[config.mk]
export PLATFORM = ihp-sg13g2
export DESIGN_NAME = ss_retire_flat
export DESIGN_NICKNAME = d
export VERILOG_FILES = /design/src/rtl/ss_retire_pkg.sv /design/src/rtl/ss_retire_if.sv /design/src/rtl/ss_retire_select.sv /design/src/rtl/ss_retire.sv /design/src/flat_wrapper.sv
export SDC_FILE = /design/constraint.sdc
export NUM_CORES = 1
export LEC_CHECK = 0
export BUFFER_PORTS_ARGS = -buffer_cell sg13g2_buf_2
export CORE_MARGIN = 24
export CORE_UTILIZATION = 47
export CTS_CLUSTER_DIAMETER = 100
export CTS_CLUSTER_SIZE = 4
export DETAILED_ROUTE_END_ITERATION = 10
export MAX_ROUTING_LAYER = Metal4
export PLACE_DENSITY = 0.77
export RECOVER_POWER = 100
export SLEW_MARGIN = 40
export SYNTH_ARGS = -nofsm -noshare
export SYNTH_HDL_FRONTEND = slang
export SYNTH_SLANG_ARGS = --single-unit
export TNS_END_PERCENT = 30
[constraint.sdc]
create_clock -name clock -period 3.8 [get_ports clock]
set_input_delay 0 -clock clock [delete_from_list [all_inputs] [get_ports clock]]
set_output_delay 0 -clock clock [all_outputs]
set_load 0.05 [all_outputs]
[src/rtl/ss_retire_pkg.sv]
// Shared types and sizing for the superscalar retire stage.
// Physical register 0 is the hard-wired zero register and is never returned to the free list.
package ss_retire_pkg;

    localparam int PRF_SIZE = 64;
    localparam int ROB_SIZE = 32;
    localparam int ARF_SIZE = 32;

    localparam int PREG_W = $clog2(PRF_SIZE);
    localparam int ROB_W  = $clog2(ROB_SIZE);
    localparam int AREG_W = $clog2(ARF_SIZE);

    typedef logic [PREG_W-1:0] preg_t;
    typedef logic [ROB_W-1:0]  rob_idx_t;
    typedef logic [AREG_W-1:0] areg_t;

    localparam preg_t ZERO_PREG = '0;

    typedef enum logic [1:0] {
        RUN      = 2'd0,
        ROLLBACK = 2'd1,
        FLUSH    = 2'd2,
        HALTED   = 2'd3
    } state_t;

    typedef struct packed {
        preg_t told;
        preg_t tnew;
        areg_t areg;
        logic  has_dest;
    } retire_packet_t;

    // ROB indices wrap naturally through ROB_W-bit truncation.
    function automatic rob_idx_t rob_add(input rob_idx_t base, input rob_idx_t off);
        return base + off;
    endfunction

endpackage

[src/rtl/ss_retire_if.sv]
// ROB-head view seen by the retire stage: the oldest WIDTH entries plus the pop mask back to the ROB.
interface ss_retire_if #(
    parameter int WIDTH = 2
);
    import ss_retire_pkg::*;

    logic [WIDTH-1:0]  head_valid;
    logic [WIDTH-1:0]  head_complete;
    logic [WIDTH-1:0]  head_mispredict;
    logic [WIDTH-1:0]  head_halt;
    logic [WIDTH-1:0]  head_has_dest;
    preg_t [WIDTH-1:0] head_told;
    preg_t [WIDTH-1:0] head_tnew;
    areg_t [WIDTH-1:0] head_areg;
    rob_idx_t          head_idx;
    logic [WIDTH-1:0]  rob_pop;

    modport master (
        output head_valid, head_complete, head_mispredict, head_halt, head_has_dest,
        output head_told, head_tnew, head_areg, head_idx,
        input  rob_pop
    );

    modport slave (
        input  head_valid, head_complete, head_mispredict, head_halt, head_has_dest,
        input  head_told, head_tnew, head_areg, head_idx,
        output rob_pop
    );

endinterface

[src/rtl/ss_retire_select.sv]
// Combinational in-order prefix picker: pops the oldest run of complete entries,
// closing the group on the first mispredict or halt it retires.
module ss_retire_select #(
    parameter  int WIDTH  = 2,
    localparam int SLOT_W = (WIDTH > 1) ? $clog2(WIDTH) : 1
) (
    input  logic              enable,
    input  logic [WIDTH-1:0]  valid,
    input  logic [WIDTH-1:0]  complete,
    input  logic [WIDTH-1:0]  mispredict,
    input  logic [WIDTH-1:0]  halt,
    output logic [WIDTH-1:0]  pop,
    output logic              redirect,
    output logic              stop,
    output logic [SLOT_W-1:0] redirect_slot
);

    // alive[i]: every older slot retired and none of them closed the group
    logic [WIDTH-1:0] alive;

    assign alive[0] = enable;

    generate
        for (genvar gi = 0; gi < WIDTH; gi++) begin : g_slot
            assign pop[gi] = alive[gi] & valid[gi] & complete[gi];
            if (gi < WIDTH - 1) begin : g_chain
                assign alive[gi+1] = pop[gi] & ~mispredict[gi] & ~halt[gi];
            end
        end
    endgenerate

    assign redirect = |(pop & mispredict);
    assign stop     = |(pop & halt);

    // At most one popped slot can be a mispredict, so a plain scan is an exact encoder.
    always_comb begin
        redirect_slot = '0;
        for (int i = 0; i < WIDTH; i++) begin
            if (pop[i] && mispredict[i]) begin
                redirect_slot = SLOT_W'(i);
            end
        end
    end

endmodule

[src/rtl/ss_retire.sv]
// Retire stage: pops the retirable ROB prefix, returns Told / commits Tnew one cycle later,
// and sequences rollback + flush on a mispredicted branch or stops on a halt.
module ss_retire
    import ss_retire_pkg::*;
#(
    parameter int WIDTH        = 2,
    parameter int FLUSH_CYCLES = 2
) (
    input  logic              clock,
    input  logic              reset,
    ss_retire_if.slave        head,
    output logic [WIDTH-1:0]  retire_en,
    output preg_t [WIDTH-1:0] retire_reg,
    output logic [WIDTH-1:0]  arch_we,
    output areg_t [WIDTH-1:0] arch_areg,
    output preg_t [WIDTH-1:0] arch_preg,
    output logic              rollback_en,
    output rob_idx_t          rewind_head,
    output logic              flushing,
    output logic              halted,
    output logic [63:0]       retired_count
);

    localparam int SLOT_W = (WIDTH > 1) ? $clog2(WIDTH) : 1;
    localparam int CNT_W  = (FLUSH_CYCLES > 1) ? $clog2(FLUSH_CYCLES) : 1;

    state_t             state_reg, state_next;
    logic [CNT_W-1:0]   flush_cnt_reg, flush_cnt_next;
    logic               rollback_en_reg;
    rob_idx_t           rewind_head_reg;
    logic [63:0]        retired_count_reg;
    logic [63:0]        pop_count;

    logic [WIDTH-1:0]   pop;
    logic               redirect;
    logic               stop;
    logic [SLOT_W-1:0]  redirect_slot;

    // Reset is active-low; nothing may pop while it is held.
    ss_retire_select #(
        .WIDTH (WIDTH)
    ) u_select (
        .enable        (reset && (state_reg == RUN)),
        .valid         (head.head_valid),
        .complete      (head.head_complete),
        .mispredict    (head.head_mispredict),
        .halt          (head.head_halt),
        .pop           (pop),
        .redirect      (redirect),
        .stop          (stop),
        .redirect_slot (redirect_slot)
    );

    assign head.rob_pop = pop;

    always_ff @(posedge clock) begin
        if (!reset) begin
            state_reg     <= RUN;
            flush_cnt_reg <= '0;
        end else begin
            state_reg     <= state_next;
            flush_cnt_reg <= flush_cnt_next;
        end
    end

    always_comb begin
        state_next     = state_reg;
        flush_cnt_next = flush_cnt_reg;
        unique case (state_reg)
            RUN: begin
                if (redirect) begin
                    state_next = ROLLBACK;
                end else if (stop) begin
                    state_next = HALTED;
                end
            end
            ROLLBACK: begin
                state_next     = FLUSH;
                flush_cnt_next = CNT_W'(FLUSH_CYCLES - 1);
            end
            FLUSH: begin
                if (flush_cnt_reg == '0) begin
                    state_next = RUN;
                end else begin
                    flush_cnt_next = flush_cnt_reg - 1'b1;
                end
            end
            HALTED: begin
                state_next = HALTED;
            end
            default: begin
                state_next = RUN;
            end
        endcase
    end

    assign flushing = (state_reg == ROLLBACK) || (state_reg == FLUSH);
    assign halted   = (state_reg == HALTED);

    // Per-slot registered free-list return and architectural commit.
    generate
        for (genvar gi = 0; gi < WIDTH; gi++) begin : g_out
            retire_packet_t pkt;
            logic  free_next, we_next;
            logic  en_reg, we_reg;
            preg_t rreg_reg, preg_reg;
            areg_t areg_reg;

            assign pkt = '{told:     head.head_told[gi],
                           tnew:     head.head_tnew[gi],
                           areg:     head.head_areg[gi],
                           has_dest: head.head_has_dest[gi]};

            assign we_next   = pop[gi] & pkt.has_dest;
            assign free_next = we_next & (pkt.told != ZERO_PREG);

            always_ff @(posedge clock) begin
                if (!reset) begin
                    en_reg   <= 1'b0;
                    rreg_reg <= ZERO_PREG;
                    we_reg   <= 1'b0;
                    areg_reg <= '0;
                    preg_reg <= ZERO_PREG;
                end else begin
                    en_reg   <= free_next;
                    rreg_reg <= free_next ? pkt.told : ZERO_PREG;
                    we_reg   <= we_next;
                    areg_reg <= we_next ? pkt.areg : '0;
                    preg_reg <= we_next ? pkt.tnew : ZERO_PREG;
                end
            end

            assign retire_en[gi]  = en_reg;
            assign retire_reg[gi] = rreg_reg;
            assign arch_we[gi]    = we_reg;
            assign arch_areg[gi]  = areg_reg;
            assign arch_preg[gi]  = preg_reg;
        end
    endgenerate

    always_comb begin
        pop_count = '0;
        for (int i = 0; i < WIDTH; i++) begin
            pop_count = pop_count + 64'(pop[i]);
        end
    end

    // The rollback pulse lines up with the branch group's registered outputs.
    always_ff @(posedge clock) begin
        if (!reset) begin
            rollback_en_reg   <= 1'b0;
            rewind_head_reg   <= '0;
            retired_count_reg <= '0;
        end else begin
            rollback_en_reg   <= redirect;
            if (redirect) begin
                rewind_head_reg <= rob_add(head.head_idx, rob_idx_t'(redirect_slot));
            end
            retired_count_reg <= retired_count_reg + pop_count;
        end
    end

    assign rollback_en   = rollback_en_reg;
    assign rewind_head   = rewind_head_reg;
    assign retired_count = retired_count_reg;

endmodule
[src/flat_wrapper.sv]
// flat-port wrapper written by rule: the top's interface ports become plain ports
module ss_retire_flat import ss_retire_pkg::*;
#(
    parameter int WIDTH        = 2,
    parameter int FLUSH_CYCLES = 2
)
  (clock, reset, retire_en, retire_reg, arch_we, arch_areg, arch_preg, rollback_en, rewind_head, flushing, halted, retired_count, head_head_valid, head_head_complete, head_head_mispredict, head_head_halt, head_head_has_dest, head_head_told, head_head_tnew, head_head_areg, head_head_idx, head_rob_pop);
  ss_retire_if #(.WIDTH(WIDTH)) head_i ();
  input  logic clock;
  input  logic reset;
  output logic [WIDTH-1:0] retire_en;
  output preg_t [WIDTH-1:0] retire_reg;
  output logic [WIDTH-1:0] arch_we;
  output areg_t [WIDTH-1:0] arch_areg;
  output preg_t [WIDTH-1:0] arch_preg;
  output logic rollback_en;
  output rob_idx_t rewind_head;
  output logic flushing;
  output logic halted;
  output logic [63:0] retired_count;
  input wire logic [$bits(head_i.head_valid)-1:0] head_head_valid;
  input wire logic [$bits(head_i.head_complete)-1:0] head_head_complete;
  input wire logic [$bits(head_i.head_mispredict)-1:0] head_head_mispredict;
  input wire logic [$bits(head_i.head_halt)-1:0] head_head_halt;
  input wire logic [$bits(head_i.head_has_dest)-1:0] head_head_has_dest;
  input wire logic [$bits(head_i.head_told)-1:0] head_head_told;
  input wire logic [$bits(head_i.head_tnew)-1:0] head_head_tnew;
  input wire logic [$bits(head_i.head_areg)-1:0] head_head_areg;
  input wire logic [$bits(head_i.head_idx)-1:0] head_head_idx;
  output wire logic [$bits(head_i.rob_pop)-1:0] head_rob_pop;
  assign head_i.head_valid = head_head_valid;
  assign head_i.head_complete = head_head_complete;
  assign head_i.head_mispredict = head_head_mispredict;
  assign head_i.head_halt = head_head_halt;
  assign head_i.head_has_dest = head_head_has_dest;
  assign head_i.head_told = head_head_told;
  assign head_i.head_tnew = head_head_tnew;
  assign head_i.head_areg = head_head_areg;
  assign head_i.head_idx = head_head_idx;
  assign head_rob_pop = head_i.rob_pop;
  ss_retire #(.WIDTH(WIDTH), .FLUSH_CYCLES(FLUSH_CYCLES)) u_core (.clock(clock), .reset(reset), .head(head_i), .retire_en(retire_en), .retire_reg(retire_reg), .arch_we(arch_we), .arch_areg(arch_areg), .arch_preg(arch_preg), .rollback_en(rollback_en), .rewind_head(rewind_head), .flushing(flushing), .halted(halted), .retired_count(retired_count));
endmodule
======== Word-level counts from Yosys, hierarchy flattened ========
Index checks and enable logic that the tools add are counted.
storage, ports and cells
  register bits ........................... 111
operators by class
  bitwise logic cells ..................... 14
  $add $sub $neg .......................... 4
  eq/ne operators ......................... 5
  reduce and logical (&&, ||, !) cells .... 14
  muxes and demuxes ....................... 7
operator list
  cell                 number
  $add 64x64->64       1
  $reduce_bool 6->1    2
  $and 1x1->1          10
  $reduce_and 2->1     5
  $pmux 2 s4           1
  $mux 2               3
  $add 5x1->5          1
  $and 2x2->2          2
  $eq 2x2->1 const B   2
  $reduce_or 2->1      2
  $ne 3x1->1 const B   1
  $add 1x1->2          1
  $eq 2x1->1 const B   1
  $logic_and 1x1->1    2
  $logic_not 2->1      1
  $mux 1               2
  $ne 2x2->1 const B   1
  $not 1->1            2
  $pmux 1 s2           1
  $reduce_bool 2->1    1
  $logic_or 1x1->1     1
  $sub 1x1->1 const B  1

======== Longest topological paths before layout ========
Gate-level depths: netlist of the first run.
  word-level depth ........................ 13
  depth in mapped cells ................... 9

======== By module ========
A second synthesis of the first run with hierarchy kept.
second synthesis, totals
  cell total of the unflattened synthesis .. 531
  area total of the unflattened synthesis .. 9572.8 um^2
by module, submodules not included
  module            cells an instance  sequential area each (um^2)  area each (um^2)  instances
  ss_retire         519                5437.8                       9460.3            1
  ss_retire_select  12                 0.0                          112.5             1

======== Least setup slack after synthesis of the first run ========
OpenSTA, ideal clock, no wires.
  kind .................................... flip-flop to flip-flop
  start point ............................. reg u_core.retired_count_reg[23] (netlist: u_core.retired_count[23])
  end point ............................... reg u_core.retired_count_reg[63] (netlist: u_core.retired_count[63])
  data required time ...................... 3678 ps
  cell stages (with the launch flop) ...... 9
  library setup time ...................... 122 ps
  data arrival time ....................... 1466 ps
  setup slack ............................. 2212 ps
  cell sequence ........................... dfrbpq_1 -> and4_1 -> buf_2 -> and4_1 -> buf_2 -> nand4_1 -> buf_2 -> nor4_2 -> mux2_1
on the way
  word-level cells in the longest chain between the ends .. 1
ends and longest elaborated chain
  item                    line              source
  from (decl)             ss_retire.sv:31   logic [63:0] retired_count_reg;
  from (signal assigned)  ss_retire.sv:159  retired_count_reg <= retired_count_reg + pop_count;
  $add 64x64->64          ss_retire.sv:159
No other way between the ends.
A chain may end at the register's enable or synchronous reset.

======== Worst setup path after layout of the first run ========
  start point ............................. reg u_core.retired_count_reg[8] (netlist: u_core.retired_count[8])
  end point ............................... reg u_core.retired_count_reg[62] (netlist: u_core.retired_count[62])
Same word-level chain as after synthesis.

==> results.toml, run 1 <==
[routing]
drt_wl_total_microns = 23700
viasPerCell = 5.50
ant_nets = 0
firstDrtPassIters = 5
routedWlPerCell_microns = 26.2
drt-initial-drc-count = 293
remaining_drc_errors = 0
via_count = 4969

[grt]
overflow = 0
grt_max_degree = 17
antenna_found_initial = 0
grt_util_metal3 = 0.110
use_metal2 = 0.236
grt_pass1_wl_microns = 36800
metal4_usage = 0.00298
grt_pass1_vias = 5091
grt_usage = 0.116
grt_busiest_layer = "Metal2"

[clock_tree]
numCtsBuffers = 17
h-tree-depth = 4
clk_pin_slew_ns = 0.03
clockRootBuffer = "buf_8"
tritoncts = "done"
cts_setup_buffers = 0
cts_buffer_depth = 2
cts_sinks = 111
clk_latency_ns = 0.31

[placed_design]
portBuffers = 162
gp_congestion = 0.664
dp.final_hpwl_microns = 18400

[floorplanning]
dieArea_sq_mm = 0.0382
die_y_microns = 196
core.rowCount = 38
die_x_microns = 196
core-area_sq_mm = 0.0212
nWellTaps = 0
num_io_pins = 163
start_util = 0.484

[timing]
layout_min_cycle_time_ns = 1.97
rsz0062_at_grt = "false"
worstMarginPinSlew_ns = 0.582
drv_slew = 0
hold_viol_final = 0
slew_headroom = 0.768
fmax_ghz = 0.508
drv_fanout = 1
fin_tns_setup_ns = 0
setup_viol = 0
final.period_utilization = 0.518
finClkSkew_ns = 0.00738

[logic_synthesis]
ys.flop_type = "dfrbpq_1"
synth_xor_area_frac = 0.0199
synth.yosys.seq_area_share = 0.531
synthMuxAreaShare = 0.0514
synth_simple_gate_area_frac = 0.280
syn_area_per_cell_sq_um = 17.8
synth_compound_area_frac = 0.0613
ys_ff_latch = 111
yosys_warnings = 1
synth_comb_area_leader = "simple AND/OR/NAND/NOR gates"
syn_inst = 575
synth_cell_type_count = 34
netlist_area_sq_mm = 0.0102

[cells_and_area]
synthToLayoutAreaGrowth_pct = 32.0
largest_register_ffs = 64
drive_above_1_share = 0.0797
fin_nets = 955
final.fill_count = 1116
seqCellArea_sq_mm = 0.00544
multi_input_area_sq_mm = 0.00405
diodes = 0

[critical_path]
required_ns = 3.99
crit_path_max_fanout = 8
worstPathArrival_ns = 2.15
endpoint_kind = "flop"
r2r_setup_slack_ns = 1.83
start_kind = "flop"
critPathKind = "reg -> reg"
critPathLaunch = "u_core.retired_count[8]"
crit-reg2reg-launch = "u_core.retired_count[8]"

[worst_hold_path]
worstHoldStart = "reset"
hold_class = "in -> reg"

[power]
p_total_uw = 2660
powerDensity_mw_per_mm2 = 197
power_leakage_uw = 0.549
ir_drop_v = 0.00457

[status]
status = "complete, but fails checks"
violations = "fanout limit"

[job]
maxCapViolations = 0
==> placed cells by master, fill, tap and decap left out <==
cell           netlist  layout
buf_16               0      16
nand2b_1             2       3
mux2_1              29      29
nand3b_1             6       6
xnor2_1              6       6
nand4_1             26      26
or3_2                2       2
a21oi_2              1       1
dlygate4sd3_1        0      51
a21o_1               1       1
buf_8                3       1
nor4_2              17       2
inv_1               23      24
tiehi                1     111
nor2b_1              2       2
or4_1                4       4
dfrbpq_1           111     111
nand2_1             26      26
nor4_1               2      17
nand3_1             24      24
xor2_1               8       8
a221oi_1             2       2
o21ai_1             31      31
and3_1               4       4
a21oi_1             32      32
nor3_1              20      21
buf_1               23     144
or3_1               17      17
buf_2               14      50
nor2_1              58      58
and4_1               5       5
or2_1                2       2
and2_1              66      66
==> layer usage <==
metal / share of wire / routed length (microns)
Metal5: 0 / 0
Metal2: 0.58 / 13800
Metal4: 0.042 / 1000
Metal3: 0.38 / 8910
==> worst paths after layout <==
check,cells past startpoint,endpoint
max,8,u_core.retired_count[62]
min,4,u_core.rewind_head[2]
max reg2reg,8,u_core.retired_count[62]
min reg2reg,2,u_core.rewind_head[0]
==> what timing repair did <==
action	4_1_cts	5_1_grt
hold buffers	51	0
resized for setup	0	0
hold endpoints to repair	41	0
==> worst max-delay path, stage by stage, from the launching register on <==
cell and delay, ns:
dfrbpq_1 0.22, nand3_1 0.21, or4_1 0.28, or3_1 0.24
buf_1 0.16, buf_1 0.15, buf_1 0.15, nor4_1 0.22
mux2_1 0.22
==> cell families (layout without fill, tap and decap cells) <==
family          Yosys count  after routing
buf+inv                  68            286
xor+xnor                 14             14
flops                   111            111
mux                      29             29
other cells               1            111
compound gates           67             67
simple gates            285            285
==> stage by stage <==
| stage | instances | setup slack, ns | cell area, sq um | hold slack [ns] | util |
|---|---|---|---|---|---|
| floorplan | 685 | 2.21 | 11000 | 0.0865 | - |
| global placement | 834 | 1.88 | 12300 | 0.151 | 0.581 |
| detailed placement | 834 | 1.79 | 12300 | 0.151 | 0.581 |
| CTS | 903 | 1.78 | 13900 | 0.0320 | 0.656 |
| global route | 903 | 1.59 | 13500 | 0.0290 | 0.638 |
| finish | 903 | 1.83 | 13500 | 0.0262 | 0.638 |
==> cell type report <==
class | count | share of cell area
flip-flops and latches | 111 | 0.403
repair buffers | 245 | 0.173
clock inverters | 1 | 0.000403
multi-input cells | 395 | 0.300
clock buffers | 17 | 0.0555
inverters | 23 | 0.00927
tie cells | 111 | 0.0596
==> report_power, final <==
group	switching, uW	internal, uW	total, uW
sequential	2.69	1590	1590
combinational	63.0	50.5	114
clock	323	631	955
total	389	2270	2660
==> Yosys cell counts, types with 3 or more instances <==
library cell / count / share of area
nand2_1: 26 / 0.018
nand4_1: 26 / 0.028
nand3b_1: 6 / 0.0074
or3_1: 17 / 0.021
buf_2: 14 / 0.012
buf_4: 5 / 0.0071
and3_1: 4 / 0.0050
inv_1: 23 / 0.012
buf_8: 3 / 0.0069
xnor2_1: 6 / 0.0085
mux2_1: 29 / 0.051
or4_1: 4 / 0.0057
o21ai_1: 31 / 0.027
dfrbpq_1: 111 / 0.53
and2_1: 66 / 0.059
nand3_1: 24 / 0.021
xor2_1: 8 / 0.011
and4_1: 5 / 0.0071
nor2_1: 58 / 0.041
nor3_1: 20 / 0.018
a21oi_1: 32 / 0.028
nor4_2: 17 / 0.036
buf_1: 23 / 0.016
Note: power is estimated with default switching activity, not from simulation.
==> inputs of run 2 (changes only) <==
Clock period 3.8 ns to 2 ns, I/O delays scaled along.
==> run 2 against run 1 <==
Effect of this change:
- the run still ends with fanout limit unresolved
- setup slack got worse by 1.6 ns
- via count increased by 0.34%
- utilization unchanged
- register-to-register slack got worse by 1.6 ns
- combinational power increased by 89%
- sequential share of layout area unchanged
- critical endpoint is now u_core.rewind_head[4]
==> results.toml, run 2 (synthesis gave the netlist of run 1 again) <==
[worst_hold_path]
hold_class = "in -> reg"

[floorplanning]
start_util = 0.484
nWellTaps = 0
dieArea_sq_mm = 0.0382
die_x_microns = 196
die_y_microns = 196
num_io_pins = 163
core-area_sq_mm = 0.0212
core.rowCount = 38

[timing]
fmax_ghz = 0.557
setup_viol = 0
hold_viol_final = 0
fin_ws_ns = 0.203
worstMarginPinSlew_ns = 0.589
rsz0062_at_grt = "false"
drv_slew = 0
final.period_utilization = 0.898
finClkSkew_ns = 0.00365
fin_tns_setup_ns = 0
slew_headroom = 0.765
layout_min_cycle_time_ns = 1.80
drv_fanout = 1

[cells_and_area]
synthToLayoutAreaGrowth_pct = 32.0
final_cell_mix = "146 x buf_1, 111 x dfrbpq_1, 111 x tiehi"
drive_above_1_share = 0.0797
fin_nets = 955
finalNonFillerCells = 903
largest_register_ffs = 64
diodes = 0
final_area_sq_mm = 0.0135
fin_util = 0.638
final.fill_count = 1102
layout_commonest_cell = "buf_1"

[routing]
remaining_drc_errors = 0
drt-initial-drc-count = 284
firstDrtPassIters = 4
routedWlPerCell_microns = 26.1
ant_nets = 0
drt_wl_total_microns = 23600
metal3_length_microns = 8890
viasPerCell = 5.52
wirelength_metal2_microns = 13900
via_count = 4986
wl_metal4_microns = 822

[placed_design]
pre_cts_ws_ns = 0.250
portBuffers = 162
gp_congestion = 0.665
placed_area_sq_mm = 0.0123
dp_cells = 835
dp.final_hpwl_microns = 18400

[critical_path]
required_ns = 2.18
start_kind = "input pin"
r2r_end = "u_core.rewind_head[4]"
rr_worst_depth = 9
crit_end = "u_core.rewind_head[4]"
endpoint_kind = "flop"
crit-reg2reg-launch = "u_core.state_reg[0]"
r2r_setup_slack_ns = 0.21
crit_path_max_fanout = 8
worstPathArrival_ns = 1.97
critPathLaunch = "reset"
critPathKind = "in -> reg"

[grt]
grt_pass1_vias = 5112
grt_pass1_wl_microns = 36400
overflow = 0
grt_max_degree = 17
antenna_found_initial = 0
grt_usage = 0.115

[power]
ir_drop_v = 0.00645
powerDensity_mw_per_mm2 = 374
power_leakage_uw = 0.551

[clock_tree]
h-tree-depth = 4
clk_pin_slew_ns = 0.03
cts_sinks = 111
clockRootBuffer = "buf_8"
cts_setup_buffers = 0
tritoncts = "done"
hold_buffers = 50
cts-resized-gates = 0
numCtsBuffers = 17
clk_latency_ns = 0.29
cts_buffer_depth = 2

[job]
maxCapViolations = 0

[status]
status = "complete, but fails checks"
violations = "fanout limit"
run 2: cell count changes in the layout (fill, tap and decap cells not counted):
cell | previous run | this run
buf_1 | 144 | 146
buf_2 | 50 | 49
dlygate4sd3_1 | 51 | 50
nor4_1 | 17 | 16
nor4_2 | 2 | 3
run 2: critical path, cell delays in order:
cell and delay (ns):
dlygate4sd3_1 0.35, buf_1 0.17, nand2b_1 0.15, or3_1 0.23, inv_1 0.13, o21ai_1 0.16
inv_1 0.08, buf_1 0.16, o21ai_1 0.08, a21oi_1 0.07, dlygate4sd3_1 0.38
run 2: metrics by stage:
stage               hold slack [ns]  total power [uW]
global placement              0.151              3210
global route                 0.0563              5190
finish                       0.0508              5060
CTS                          0.0129              5090
detailed placement            0.152              3220
floorplan                    0.0865              3150
run 2: report_power, final:
part	internal, uW	switching [uW]	total [uW]
clock	1200	614	1810
combinational	93.9	121	215
sequential	3020	5.22	3030
total	4320	740	5060
run 2: worst min path at each step:
stage | from | to | cells past startpoint | slack (ns)
floorplan | head_head_areg[0] | u_core.g_out[0].areg_reg[0] | 1 | 0.09
global placement | head_head_tnew[3] | u_core.g_out[0].preg_reg[3] | 2 | 0.15
detailed placement | head_head_areg[5] | u_core.g_out[1].areg_reg[0] | 2 | 0.15
CTS | head_head_mispredict[1] | u_core.rewind_head[3] | 5 | 0.01
global route | head_head_halt[0] | u_core.state_reg[1] | 4 | 0.06
finish | head_head_mispredict[1] | u_core.rewind_head[3] | 5 | 0.05
run 2: area by class of cell:
cell class / count / area, sq um / area share
multi-input cells: 395 / 4060 / 0.301
clock inverters: 1 / 5.44 / 0.000403
inverters: 23 / 125 / 0.00927
repair buffers: 245 / 2320 / 0.172
flip-flops and latches: 111 / 5440 / 0.403
clock buffers: 17 / 749 / 0.0555
tie cells: 111 / 806 / 0.0596
run 2: routing by layer:
metal	share of wire	global-route usage	up-vias
Metal1	-	-	2617
Metal3	0.38	0.110	136
Metal4	0.035	0.00206	0
Metal2	0.59	0.232	2233
Metal5	0	-	-
